<file path="src/rtl/fetch_pkg.sv">
// Shared types and constants for the RV32I fetch stage.
package fetch_pkg;

    typedef enum logic [1:0] {
        IDLE = 2'd0,
        REQ  = 2'd1,
        WAIT = 2'd2
    } fetch_state_t;

    typedef enum logic [1:0] {
        FAULT_NONE     = 2'd0,
        FAULT_MISALIGN = 2'd1,
        FAULT_TIMEOUT  = 2'd2
    } fault_cause_t;

    localparam logic [31:0] NOP_INSTR = 32'h0000_0013;

    localparam logic [6:0] OPC_LUI    = 7'b0110111;
    localparam logic [6:0] OPC_AUIPC  = 7'b0010111;
    localparam logic [6:0] OPC_JAL    = 7'b1101111;
    localparam logic [6:0] OPC_JALR   = 7'b1100111;
    localparam logic [6:0] OPC_BRANCH = 7'b1100011;
    localparam logic [6:0] OPC_LOAD   = 7'b0000011;
    localparam logic [6:0] OPC_STORE  = 7'b0100011;
    localparam logic [6:0] OPC_OP_IMM = 7'b0010011;
    localparam logic [6:0] OPC_OP     = 7'b0110011;

endpackage

</file>
<file path="src/rtl/fetch_watchdog.sv">
// WAIT-state cycle counter; expired is high in the WAIT cycle that hits TIMEOUT_CYCLES.
module fetch_watchdog
    import fetch_pkg::*;
#(
    parameter int TIMEOUT_CYCLES = 255
) (
    input  logic clk,
    input  logic rst,
    input  logic in_wait,
    output logic expired
);
    localparam int CW = ($clog2(TIMEOUT_CYCLES + 1) > 8) ? $clog2(TIMEOUT_CYCLES + 1) : 8;

    logic [CW-1:0] cnt;

    // Held at zero outside WAIT so every entry starts a fresh count.
    always_ff @(posedge clk or posedge rst) begin
        if (rst)
            cnt <= '0;
        else if (!in_wait)
            cnt <= '0;
        else if (!expired)
            cnt <= cnt + CW'(1);
    end

    assign expired = in_wait && (cnt == CW'(TIMEOUT_CYCLES - 1));

endmodule

</file>
<file path="src/rtl/instruction_fetch.sv">
// Fetch stage: PC, single-word valid/ready memory read, instruction register.
// Optional WAIT timeout under `define FETCH_TIMEOUT_EN.
module instruction_fetch
    import fetch_pkg::*;
#(
    parameter logic [31:0] RESET_PC       = 32'h0000_0000,
    parameter int          TIMEOUT_CYCLES = 255
) (
    input  logic        clk,
    input  logic        rst,
    input  logic        fetch_start,
    input  logic        pc_write,
    input  logic [31:0] pc_next,
    output logic        mem_req_valid,
    input  logic        mem_req_ready,
    output logic [31:0] mem_addr,
    input  logic        mem_rsp_valid,
    input  logic [31:0] mem_rsp_data,
    output logic [31:0] pc,
    output logic [31:0] old_pc,
    output logic [31:0] current_instruction,
    output logic        instr_valid,
    output logic        busy,
    output logic        fetch_fault,
    output logic [1:0]  fault_cause
);
    fetch_state_t state, state_nxt;
    fault_cause_t cause_q;
    logic         wd_expired;
    logic         aligned;

    assign aligned = (pc[1:0] == 2'b00);

`ifdef FETCH_TIMEOUT_EN
    fetch_watchdog #(
        .TIMEOUT_CYCLES(TIMEOUT_CYCLES)
    ) u_watchdog (
        .clk     (clk),
        .rst     (rst),
        .in_wait (state == WAIT),
        .expired (wd_expired)
    );
`else
    localparam int unused_timeout_cycles = TIMEOUT_CYCLES;
    assign wd_expired = 1'b0;
`endif

    always_ff @(posedge clk or posedge rst) begin
        if (rst)
            state <= IDLE;
        else
            state <= state_nxt;
    end

    always_comb begin
        state_nxt = state;
        case (state)
            IDLE:    if (fetch_start && aligned) state_nxt = REQ;
            REQ:     if (mem_req_ready) state_nxt = WAIT;
            WAIT:    if (mem_rsp_valid || wd_expired) state_nxt = IDLE;
            default: state_nxt = IDLE;
        endcase
    end

    // Combinational from state so async reset drops the request at once.
    assign mem_req_valid = (state == REQ);
    assign busy          = (state != IDLE);
    assign fault_cause   = cause_q;

    always_ff @(posedge clk or posedge rst) begin
        if (rst) begin
            pc                  <= RESET_PC;
            old_pc              <= RESET_PC;
            current_instruction <= NOP_INSTR;
            mem_addr            <= '0;
            instr_valid         <= 1'b0;
            fetch_fault         <= 1'b0;
            cause_q             <= FAULT_NONE;
        end else begin
            instr_valid <= 1'b0;
            if (pc_write)
                pc <= pc_next;
            if (state == IDLE && fetch_start) begin
                if (aligned) begin
                    mem_addr    <= pc;
                    fetch_fault <= 1'b0;
                    cause_q     <= FAULT_NONE;
                end else begin
                    fetch_fault <= 1'b1;
                    cause_q     <= FAULT_MISALIGN;
                end
            end
            // A response coinciding with expiry still wins.
            if (state == WAIT) begin
                if (mem_rsp_valid) begin
                    current_instruction <= mem_rsp_data;
                    old_pc              <= mem_addr;
                    instr_valid         <= 1'b1;
                end else if (wd_expired) begin
                    fetch_fault <= 1'b1;
                    cause_q     <= FAULT_TIMEOUT;
                end
            end
        end
    end

endmodule
</file>
<file path="config.mk">
export PLATFORM = asap7
export DESIGN_NAME = instruction_fetch
export DESIGN_NICKNAME = d
export VERILOG_FILES = /design/src/rtl/fetch_pkg.sv /design/src/rtl/fetch_watchdog.sv /design/src/rtl/instruction_fetch.sv
export SDC_FILE = /design/constraint.sdc
export NUM_CORES = 1
export LEC_CHECK = 0
export BUFFER_PORTS_ARGS = -buffer_cell BUFx2_ASAP7_75t_R
export CORE_UTILIZATION = 57
export CORNER = WC
export DETAILED_ROUTE_END_ITERATION = 10
export HOLD_SLACK_MARGIN = 6.0
export PLACE_DENSITY = 0.87
export SYNTH_ARGS = -nofsm -noshare
export SYNTH_HDL_FRONTEND = slang
export SYNTH_SLANG_ARGS = --single-unit
export TNS_END_PERCENT = 1
</file>
<file path="constraint.sdc">
# times in ps, capacitances in fF
create_clock -name clk -period 2550 [get_ports clk]
set_input_delay 127.5 -clock clk [delete_from_list [all_inputs] [get_ports clk]]
set_output_delay 127.5 -clock clk [all_outputs]
set_load 1 [all_outputs]
</file>
Word-level counts from Yosys, hierarchy flattened --
Cells that the tools add are included. W data, S select, Z words.
Storage, ports and cells: bits in registers 134, bits of input ports 70, output and inout bits 134, logic and storage cells 29
Cells by class: eq/ne operators 5, multiplexer cells 8, reduce and logical (&&, ||, !) cells 8
Operator list (count):
- $mux W2 | 3
- $pmux W2 S3 | 1
- $logic_not A2 Y1 | 2
- $mux W1 | 4
- $ne A2 B2 Y1 const B | 2
- $reduce_and A2 Y1 | 2
- $reduce_and A3 Y1 | 1
- $eq A2 B1 Y1 const B | 1
- $eq A2 B2 Y1 const B | 1
- $logic_and A1 B1 Y1 | 2
- $ne A2 B1 Y1 const B | 1
- $reduce_bool A2 Y1 | 1

Logic depth before layout (Yosys ltp) --
Gate-level depths: netlist of the first run.
word-level depth 4, mapped depth 5, mapped depth without buffers 3

Worst setup path before layout of the first run --
OpenSTA, ideal clock, no wires.
path kind input to register, start input port fetch_start, end register mem_addr[10], setup time 34.0 ps, data arrival time 292.1 ps, required time 2516.0 ps, path slack 2223.8 ps, stages on the path 4, buffers on the path 2, cell sequence AND5x2 BUFx6f BUFx3 OA21x2
On the way: longest elaborated chain between the ends 2
Ends and longest elaborated chain:
- start, declared | line instruction_fetch.sv:11 | input logic fetch_start,
- $logic_and A1 B1 Y1 | line instruction_fetch.sv:83 | if (state == IDLE && fetch_start) begin
- $reduce_and A2 Y1 (no source line)
- end signal, assigned | line instruction_fetch.sv:85 | mem_addr <= pc;
- end, declared | line instruction_fetch.sv:16 | output logic [31:0] mem_addr,
No other way between the ends. A chain may end at the register's enable or synchronous reset.

Worst setup path after layout of the first run --
start register state[0], end register mem_addr[7]
On the way: longest elaborated chain between the ends 3
Ends and longest elaborated chain:
- start, declared | line instruction_fetch.sv:27 | fetch_state_t state, state_nxt;
- start signal, assigned | line instruction_fetch.sv:52 | state <= state_nxt;
- $logic_not A2 Y1 | line instruction_fetch.sv:83
- $logic_and A1 B1 Y1 | line instruction_fetch.sv:83
- $reduce_and A2 Y1 (no source line)
No other way between the ends.

==> results.toml, run 1 <==
[sta]
skew_ps = 7.95
rsz0062_at_grt = "no"
slew_headroom = 0.190
report.final.slew_viol_count = 0
setup_viol = 0
finalCritPeriodShare = 0.255
timing.fmax_ghz = 1.54
fin_ws_ps = 1900
setup_tns_ps = 0
worst-slew-pin-transition_ps = 259
period_minus_slack_ps = 650
report.final.hold_viol_count = 0

[critical_path]
crit_slowest_cell = "AND5x2"
cp_max_fo = 68
rrSetupSlack_ps = 1900
cp_data_required_time_ps = 2636
critPathLaunchType = "flop"
worstSetupPathType = "flop to flop"
path_depth = 4
worst_setup_path_end_kind = "flop"
reg2reg_depth = 4
crit_chain = "BUFx3, AND5x2, BUFx2, OA21x2"
max_stage_delay_ps = 163
cp.arrival_ps = 735
path_buf_inv = 2
crit_family = "buffers and inverters"

[place]
port_buffers = 202
dp_slack_ps = 1914
hpwlAfterDp_um = 1310
place.gp.congestion = 0.574

[clock_tree]
clockBufferDepth = 2
cts_tree = "done"
clock_latency_ps = 121
clockRootBuffer = "BUFx4"
clk_pin_slew_ps = 21
post-cts-setup-buffers = 0
cts-hold-fix-buffers = 0
cts_resized = 0
clock-sinks = 132
cts_buffers = 17
htree_levels = 4

[worst_hold_path]
min_path_cells = 2
min_path_type = "primary input to flop"

[power]
power_w = 0.000179
p_per_area_nw_per_um2 = 1560
ir_worst_vdd_mv = 0.521
p_leak_nw = 1010

[floorplanning]
io_pins = 204
num_rows = 46
start_util = 0.582
die_h_um = 14.6
core_um2 = 156
die_w_um = 14.6
dieArea_um2 = 213

[route]
routedWlPerCell_um = 1.68
post_drt_via_cell_ratio = 5.98
wl_um = 1780
drt_iter0_drc = 144
firstDrtPassIters = 4
drc = 0
vias = 6343
ant_nets = 0

[synth]
synthArstFlopShare = 1.00
synth-compound-area-share = 0.155
synth_common_cells = "INVx1, DFFASRHQNx1, AND4x1, AOI21x1"
synth_fa_ha_area_frac = 0
synth_simple_gate_area_frac = 0.142
syn_inst = 642
netlist.area_leader.share = 0.552
synth_cell_types = 21
synth_warnings = 1
synth_top_flop_cell = "DFFASRHQNx1"
yosys-top-cells-area = "DFFASRHQNx1, INVx1, AOI21x1"
synth_comb_area_leader = "compound AO/OA/AOI/OAI gates"
synth.avg_cell_area_um2 = 0.141
yosysTopAreaCell = "DFFASRHQNx1"
synth_most_common_cell = "INVx1"
ys_seq_elements = 132
synth_xor_area_frac = 0
ys_seq_area_frac = 0.552
syn_area_um2 = 90.6

[grt]
grt_max_degree = 72
grt_pass1_vias = 6013
grt_usage = 0.104
grt.overflow.total = 0
grt_pass1_wl_um = 2870

[layout]
area_growth_pct = 26.5
final_nets = 1027
antenna_cells = 0
multi_input_area_um2 = 26.9
fillers = 783
drive_gt1_frac = 0.318
ff_latch_area_um2 = 50.0

[outcome]
status = "finished clean"

[flow_run]
cap_viol_max_count = 0
worst paths after layout:
path / start / endpoint
max in group asynchronous: rst / pc[26]$_DFFE_PP0P_
hold / removal: mem_req_ready / state[1]$_DFFE_PP0P_
setup / recovery: state[0]$_DFFE_PP0P_ / mem_addr[7]$_DFFE_PP0P_
setup reg to reg: state[0]$_DFFE_PP0P_ / mem_addr[7]$_DFFE_PP0P_
hold reg to reg: old_pc[2]$_DFFE_PP0P_ / old_pc[2]$_DFFE_PP0P_
min in group asynchronous: rst / current_instruction[13]$_DFFE_PP0P_
worst reg2reg max path: cells and delay by family, from the launching register on:
family                 cells  stage delay, ps
AO/OA/AOI/OAI              1              76
buffers and inverters      2             283
flip-flops                 1              81
AND/OR/NAND/NOR            1             175
final cells by class:
cell class              instances  share of cell area
clock inverters                 3             0.00191
multi-input cells             263               0.235
flip-flops and latches        132               0.437
well taps                      92              0.0234
inverters                     201              0.0777
clock buffers                  27              0.0405
repair buffers                209               0.134
tie cells                     133              0.0508
flip-flops by register name, indices dropped and copies added, names as in the netlist:
| signal | flops |
|---|---|
| current_instruction | 32 |
| fault_cause | 1 |
| old_pc | 32 |
| pc | 32 |
| mem_addr | 32 |
| state | 2 |
| instr_valid | 1 |
cell families (layout without fill, tap and decap cells):
kind of cell	count (synthesis)	after routing
compound gates	129	129
buf+inv	245	440
flops	132	132
other cells	2	133
simple gates	134	134
layout by cell type (no fill, tap or decap):
cell	Yosys	routed
TIEHIx1	1	132
AND2x2	1	1
INVx2	1	2
AND5x2	1	1
INVx4	1	2
BUFx5	0	2
NOR2x1	3	3
NAND2x1	63	63
BUFx3	9	2
INVx1	199	197
AOI21x1	64	64
TIELOx1	1	1
OA21x2	63	63
INVx3	0	3
DFFASRHQNx1	132	132
BUFx4	0	1
AO21x1	2	2
OR3x1	1	1
BUFx2	24	210
BUFx8	0	4
BUFx10	0	17
AND4x1	64	64
AND3x1	1	1
stage by stage:
stage / cell area, µm² / utilization / std cells / hold WS, ps
2_1_floorplan: 96.3 / - / 773 / 81.1
3_3_place_gp: 110 / 0.705 / 1030 / 83.1
3_5_place_dp: 110 / 0.705 / 1030 / 84.2
4_1_cts: 115 / 0.736 / 1060 / 36.2
5_1_grt: 115 / 0.736 / 1060 / 32.4
6_report: 115 / 0.736 / 1060 / 39.3
power breakdown:
part | internal (W) | total [W] | switching [W]
sequential | 0.0000692 | 0.0000808 | 0.0000112
combinational | 0.0000266 | 0.0000522 | 0.0000250
clock | 0.0000288 | 0.0000460 | 0.0000171
total | 0.000125 | 0.000179 | 0.0000533
per-layer routing:
layer  global-route usage  routed length (µm)
M2                  0.243                 615
M7                      0                   0
M5                 0.0372                  82
M4                 0.0518                 272
M3                  0.186                 807
M6                      0                   0
No activity file was read; power rests on OpenSTA's default activity.
==> run 2, diff against run 1 <==
--- a/config.mk
+++ b/config.mk
@@ -5,12 +5,13 @@
 export SDC_FILE = /design/constraint.sdc
 export NUM_CORES = 1
 export LEC_CHECK = 0
+export ABC_AREA = 1
 export BUFFER_PORTS_ARGS = -buffer_cell BUFx2_ASAP7_75t_R
-export CORE_UTILIZATION = 57
+export CORE_UTILIZATION = 49
 export CORNER = WC
 export DETAILED_ROUTE_END_ITERATION = 10
 export HOLD_SLACK_MARGIN = 6.0
-export PLACE_DENSITY = 0.87
+export PLACE_DENSITY = 0.79
 export SYNTH_ARGS = -nofsm -noshare
 export SYNTH_HDL_FRONTEND = slang
 export SYNTH_SLANG_ARGS = --single-unit
==> constraint.sdc (replaced) <==
# times in ps, capacitances in fF
create_clock -name clk -period 520 [get_ports clk]
set_input_delay 26 -clock clk [delete_from_list [all_inputs] [get_ports clk]]
set_output_delay 26 -clock clk [all_outputs]
set_load 1 [all_outputs]
==> results.toml, run 2 <==
[sta]
fin_ws_ps = 55.8
setup_tns_ps = 0
worst-slew-pin-transition_ps = 244
timing.fmax_ghz = 2.15
skew_ps = 8.12
finalCritPeriodShare = 0.893
report.final.slew_viol_count = 0
report.final.hold_viol_count = 0
slew_headroom = 0.238
rsz0062_at_grt = "no"
period_minus_slack_ps = 464
setup_viol = 0

[floorplanning]
start_util = 0.505
core_um2 = 193
die_h_um = 16.1
io_pins = 204
die_w_um = 16.1
num_rows = 51
dieArea_um2 = 260

[layout]
mostFrequentLayoutCells = "BUFx2, DFFASRHQNx1, TIEHIx1, INVx1, AO21x1"
antenna_cells = 0
final_nets = 1261
drive_gt1_frac = 0.478
finish.utilization = 0.718
area_growth_pct = 42.1
layout_commonest_cell = "BUFx2"
final_area_um2 = 139
fillers = 826

[synth]
synth_warnings = 1
synth_common_cells = "DFFASRHQNx1, INVx1, AO21x1"
synth_most_common_cell = "DFFASRHQNx1"
syn_inst = 641
syn_area_um2 = 97.7
ys_seq_elements = 132
synth_cell_types = 22
yosysTopAreaCell = "DFFASRHQNx1"
synthArstFlopShare = 1.00
synth.avg_cell_area_um2 = 0.152
netlist.area_leader.share = 0.512
yosys-top-cells-area = "DFFASRHQNx1, NAND2x2, AO21x1"
synth_top_flop_cell = "DFFASRHQNx1"
ys_seq_area_frac = 0.512

[grt]
grt_pass1_wl_um = 3660
grt.overflow.total = 0
grt_usage = 0.109
grt_max_degree = 72
grt_pass1_vias = 7342

[critical_path]
worst_setup_path_end_kind = "flop"
cp_max_fo = 24
critPathLaunchType = "flop"
cp_data_required_time_ps = 609
worstSetupPathType = "flop to flop"
cp.arrival_ps = 553

[clock_tree]
htree_levels = 4
clockBufferDepth = 2
cts_tree = "done"
clk_pin_slew_ps = 23
clock-sinks = 132
clockRootBuffer = "BUFx4"
cts_buffers = 17
clock_latency_ps = 122
cts_resized = 0

[place]
post_dp_cell_area_um2 = 117
port_buffers = 202
place.gp.congestion = 0.542
dp_slack_ps = 101
hpwlAfterDp_um = 1450

[route]
wl_um = 2290
ant_nets = 0
routedWlPerCell_um = 1.75
vias = 7583
post_drt_via_cell_ratio = 5.81
drt_iter0_drc = 203
drc = 0
firstDrtPassIters = 4

[worst_hold_path]
min_path_type = "primary input to flop"

[power]
p_per_area_nw_per_um2 = 7620
ir_worst_vdd_mv = 3.47
p_leak_nw = 1360

[flow_run]
cap_viol_max_count = 0

[outcome]
status = "finished clean"
## run 2: changes by cell type after synthesis, sizes merged
cell   previous run  this run
NAND2            63       131
INV             201       136
BUF              44        40
AND5              1         0
AND4             64         0
NOR2              3        38
AO21              2        96
OAI21             0        60
NAND3             0         1
AO22              0         1
AOI21            64         1
OA21             63         0
## run 2: logic make-up after synthesis
group	count (synthesis)	share of synthesized area
and+or+nand+nor	173	0.206
other	2	0.000896
AOI/OAI and AO/OA	158	0.160
buffers and inverters	176	0.121
DFF	132	0.512
## run 2: area by class of cell
class | count | area, µm² | area share
repair buffers | 440 | 32.6 | 0.235
clock buffers | 27 | 4.90 | 0.0353
multi-input cells | 331 | 35.8 | 0.258
flip-flops and latches | 132 | 50.0 | 0.361
clock inverters | 5 | 0.423 | 0.00305
well taps | 102 | 2.97 | 0.0214
inverters | 136 | 6.30 | 0.0454
tie cells | 133 | 5.82 | 0.0419
## run 2: layer usage
layer / routed length (µm) / vias to the layer above / track usage
M7: 0 / - / 0
M6: 0 / 0 / 0
M5: 88 / 0 / 0.0304
M4: 244 / 119 / 0.0384
M3: 1200 / 541 / 0.233
M2: 750 / 4038 / 0.231
M1: - / 2885 / -
## run 2: path summary, 6_finish.rpt
check | from | endpoint | slack, ps | depth (start not counted)
worst max-delay path | state[1]$_DFFE_PP0P_ | current_instruction[1]$_DFFE_PP1P_ | 56 | 7
worst min-delay path | mem_rsp_data[0] | current_instruction[0]$_DFFE_PP1P_ | 11 | 6
worst max register to register | state[1]$_DFFE_PP0P_ | current_instruction[1]$_DFFE_PP1P_ | 56 | 7
worst min register to register | pc[2]$_DFFE_PP0P_ | mem_addr[2]$_DFFE_PP0P_ | 85 | 1
max in group asynchronous | rst | current_instruction[29]$_DFFE_PP0P_ | 314 | 6
min in group asynchronous | rst | old_pc[5]$_DFFE_PP0P_ | 27 | 5
## run 2: through the flow
step	instances	power, W	hold slack (ps)
6_report	1306	0.00106	10.8
5_1_grt	1306	0.00110	5.36
4_1_cts	1296	0.00106	6.04
3_5_place_dp	1054	0.000784	61.0
3_3_place_gp	1054	0.000777	60.7
2_1_floorplan	772	0.000668	31.6
## run 2: power by group
group          leakage, nW  internal [W]  switching [W]
sequential             300      0.000327      0.0000478
combinational          957      0.000216       0.000221
clock                  105      0.000153      0.0000922
## run 2: what timing repair did
action                    in CTS  in global routing
hold buffers                 210                 10
hold endpoints to repair     167                 10
setup buffers                  0                  0
## run 2: critical path: stages (launching register included)
cell and delay, ps:
DFFASRHQNx1 137, INVx3 30, AND3x4 87, BUFx2 78, NAND2x2 18, BUFx2 35
NAND2x2 14, BUFx2 27
==> run 3, diff against run 2 <==
--- a/config.mk
+++ b/config.mk
@@ -7,11 +7,12 @@
 export LEC_CHECK = 0
 export ABC_AREA = 1
 export BUFFER_PORTS_ARGS = -buffer_cell BUFx2_ASAP7_75t_R
-export CORE_UTILIZATION = 49
+export CORE_UTILIZATION = 45
 export CORNER = WC
 export DETAILED_ROUTE_END_ITERATION = 10
 export HOLD_SLACK_MARGIN = 6.0
-export PLACE_DENSITY = 0.79
+export PLACE_DENSITY = 0.73
+export REMOVE_ABC_BUFFERS = 1
 export SYNTH_ARGS = -nofsm -noshare
 export SYNTH_HDL_FRONTEND = slang
 export SYNTH_SLANG_ARGS = --single-unit
==> results.toml, run 3 (synthesized netlist as in run 2, its figures left out) <==
[floorplanning]
die_w_um = 16.7
num_rows = 54
start_util = 0.456
die_h_um = 16.7
core_um2 = 214
io_pins = 204
dieArea_um2 = 280

[power]
pwr-share-comb = 0.414
p_per_area_nw_per_um2 = 7490
switching_share = 0.347
p_clk_frac = 0.229
ir_worst_vdd_mv = 2.78
p_seq_frac = 0.358
p_sw_w = 0.000363
p_int_w = 0.000682
p_leak_nw = 1370

[clock_tree]
clockRootBuffer = "BUFx4"
clockBufferDepth = 2
cts_tree = "done"
clk_pin_slew_ps = 22
cts_buffers = 17
cts_resized = 0
post-cts-setup-buffers = 0
htree_levels = 4
cts-hold-fix-buffers = 210
clock-sinks = 132
clock_latency_ps = 122

[sta]
slew_headroom = 0.203
report.final.slew_viol_count = 0
timing.fmax_ghz = 2.20
finalCritPeriodShare = 0.875
worst-slew-pin-transition_ps = 255
skew_ps = 7.84
setup_tns_ps = 0
report.final.hold_viol_count = 0
hold_ws_ps = 11.5
rsz0062_at_grt = "no"
fin_ws_ps = 64.9
period_minus_slack_ps = 455
setup_viol = 0

[critical_path]
critPathLaunchType = "flop"
path_buf_inv = 4
r2r_end = "current_instruction[9]$_DFFE_PP0P_"
reg2reg_from = "state[1]$_DFFE_PP0P_"
worst_setup_path_end_kind = "flop"
rrSetupSlack_ps = 65
worstSetupPathType = "flop to flop"
cp_data_required_time_ps = 610
cp.arrival_ps = 545
critPathMostFrequentCell = "BUFx2"
cp_max_fo = 16
reg2reg_depth = 7
crit_slowest_cell = "DFFASRHQNx1"
crit_family = "buffers and inverters"
crit_chain = "INVx3, AND3x4, BUFx2, NAND2x1, BUFx2, NAND2x2, BUFx2"
max_stage_delay_ps = 136

[worst_hold_path]
min_path_cells = 6
hold_end = "current_instruction[23]$_DFFE_PP0P_"
hp-start = "mem_rsp_data[23]"
min_path_type = "primary input to flop"

[layout]
drive_gt1_frac = 0.482
layout_commonest_cell = "BUFx2"
fillers = 1081
mostFrequentLayoutCells = "BUFx2, DFFASRHQNx1, TIEHIx1, INVx1, AO21x1"
final_nets = 1271
antenna_cells = 0
area_growth_pct = 43.1
finish.utilization = 0.652

[route]
routedWlPerCell_um = 1.69
wl_um = 2240
post_drt_via_cell_ratio = 5.64
drt_iter0_drc = 107
firstDrtPassIters = 4
vias = 7461
ant_nets = 0
drc = 0

[grt]
grt_max_degree = 67
grt_usage = 0.0987
grt_pass1_vias = 7452
grt_pass1_wl_um = 3570
grt.overflow.total = 0

[flow_run]
cap_viol_max_count = 0

[place]
dp_slack_ps = 107
hpwlAfterDp_um = 1400
place.gp.congestion = 0.539
port_buffers = 202

[outcome]
status = "finished clean"
==> run 3: area by class of cell <==
class	instances	area, µm²	share of cell area
clock inverters	10	0.831	0.00595
flip-flops and latches	132	50.0	0.358
inverters	136	6.28	0.0450
clock buffers	22	4.33	0.0310
repair buffers	450	33.5	0.240
multi-input cells	331	35.8	0.256
well taps	108	3.15	0.0225
tie cells	133	5.82	0.0416
==> run 3: power by group through the flow <==
stage                     clock [W]  sequential [W]  combinational (W)
after floorplan                   0        0.000372           0.000273
after global placement            0        0.000378           0.000399
after detailed placement          0        0.000379           0.000404
after CTS                  0.000242        0.000374           0.000432
after global routing       0.000250        0.000380           0.000458
final                      0.000240        0.000375           0.000433
==> run 3: routing by layer <==
metal | track usage | vias to the layer above | part of all wire | wire [µm]
M1 | - | 2905 | - | -
M2 | 0.203 | 3981 | 0.33 | 744
M4 | 0.0331 | 123 | 0.097 | 218
M5 | 0.0318 | 0 | 0.041 | 91
M3 | 0.214 | 452 | 0.53 | 1180
M7 | 0 | - | 0 | 0
M6 | 0 | 0 | 0 | 0
==> run 3: worst max path at each step <==
stage	slack, ps	to	cells past startpoint	from
after floorplan	-314	current_instruction[0]$_DFFE_PP1P_	1	rst
after global placement	115	current_instruction[23]$_DFFE_PP0P_	5	state[1]$_DFFE_PP0P_
after detailed placement	107	current_instruction[23]$_DFFE_PP0P_	5	state[1]$_DFFE_PP0P_
after CTS	67	current_instruction[9]$_DFFE_PP0P_	7	state[1]$_DFFE_PP0P_
after global routing	57	current_instruction[9]$_DFFE_PP0P_	7	state[1]$_DFFE_PP0P_
final	65	current_instruction[9]$_DFFE_PP0P_	7	state[1]$_DFFE_PP0P_
==> run 3: tightest hold or removal path: cells and delay by family <==
| kind | cells | cell delay (ps) |
|---|---|---|
| buffers and inverters | 4 | 105 |
| and+or+nand+nor | 2 | 26 |
==> run 3: through the flow <==
step	instance area, µm²	power, W	instances
after global placement	118	0.000777	1056
after global routing	140	0.00109	1322
final	140	0.00105	1322
after CTS	138	0.00105	1298
after detailed placement	118	0.000783	1056
after floorplan	97.8	0.000646	732
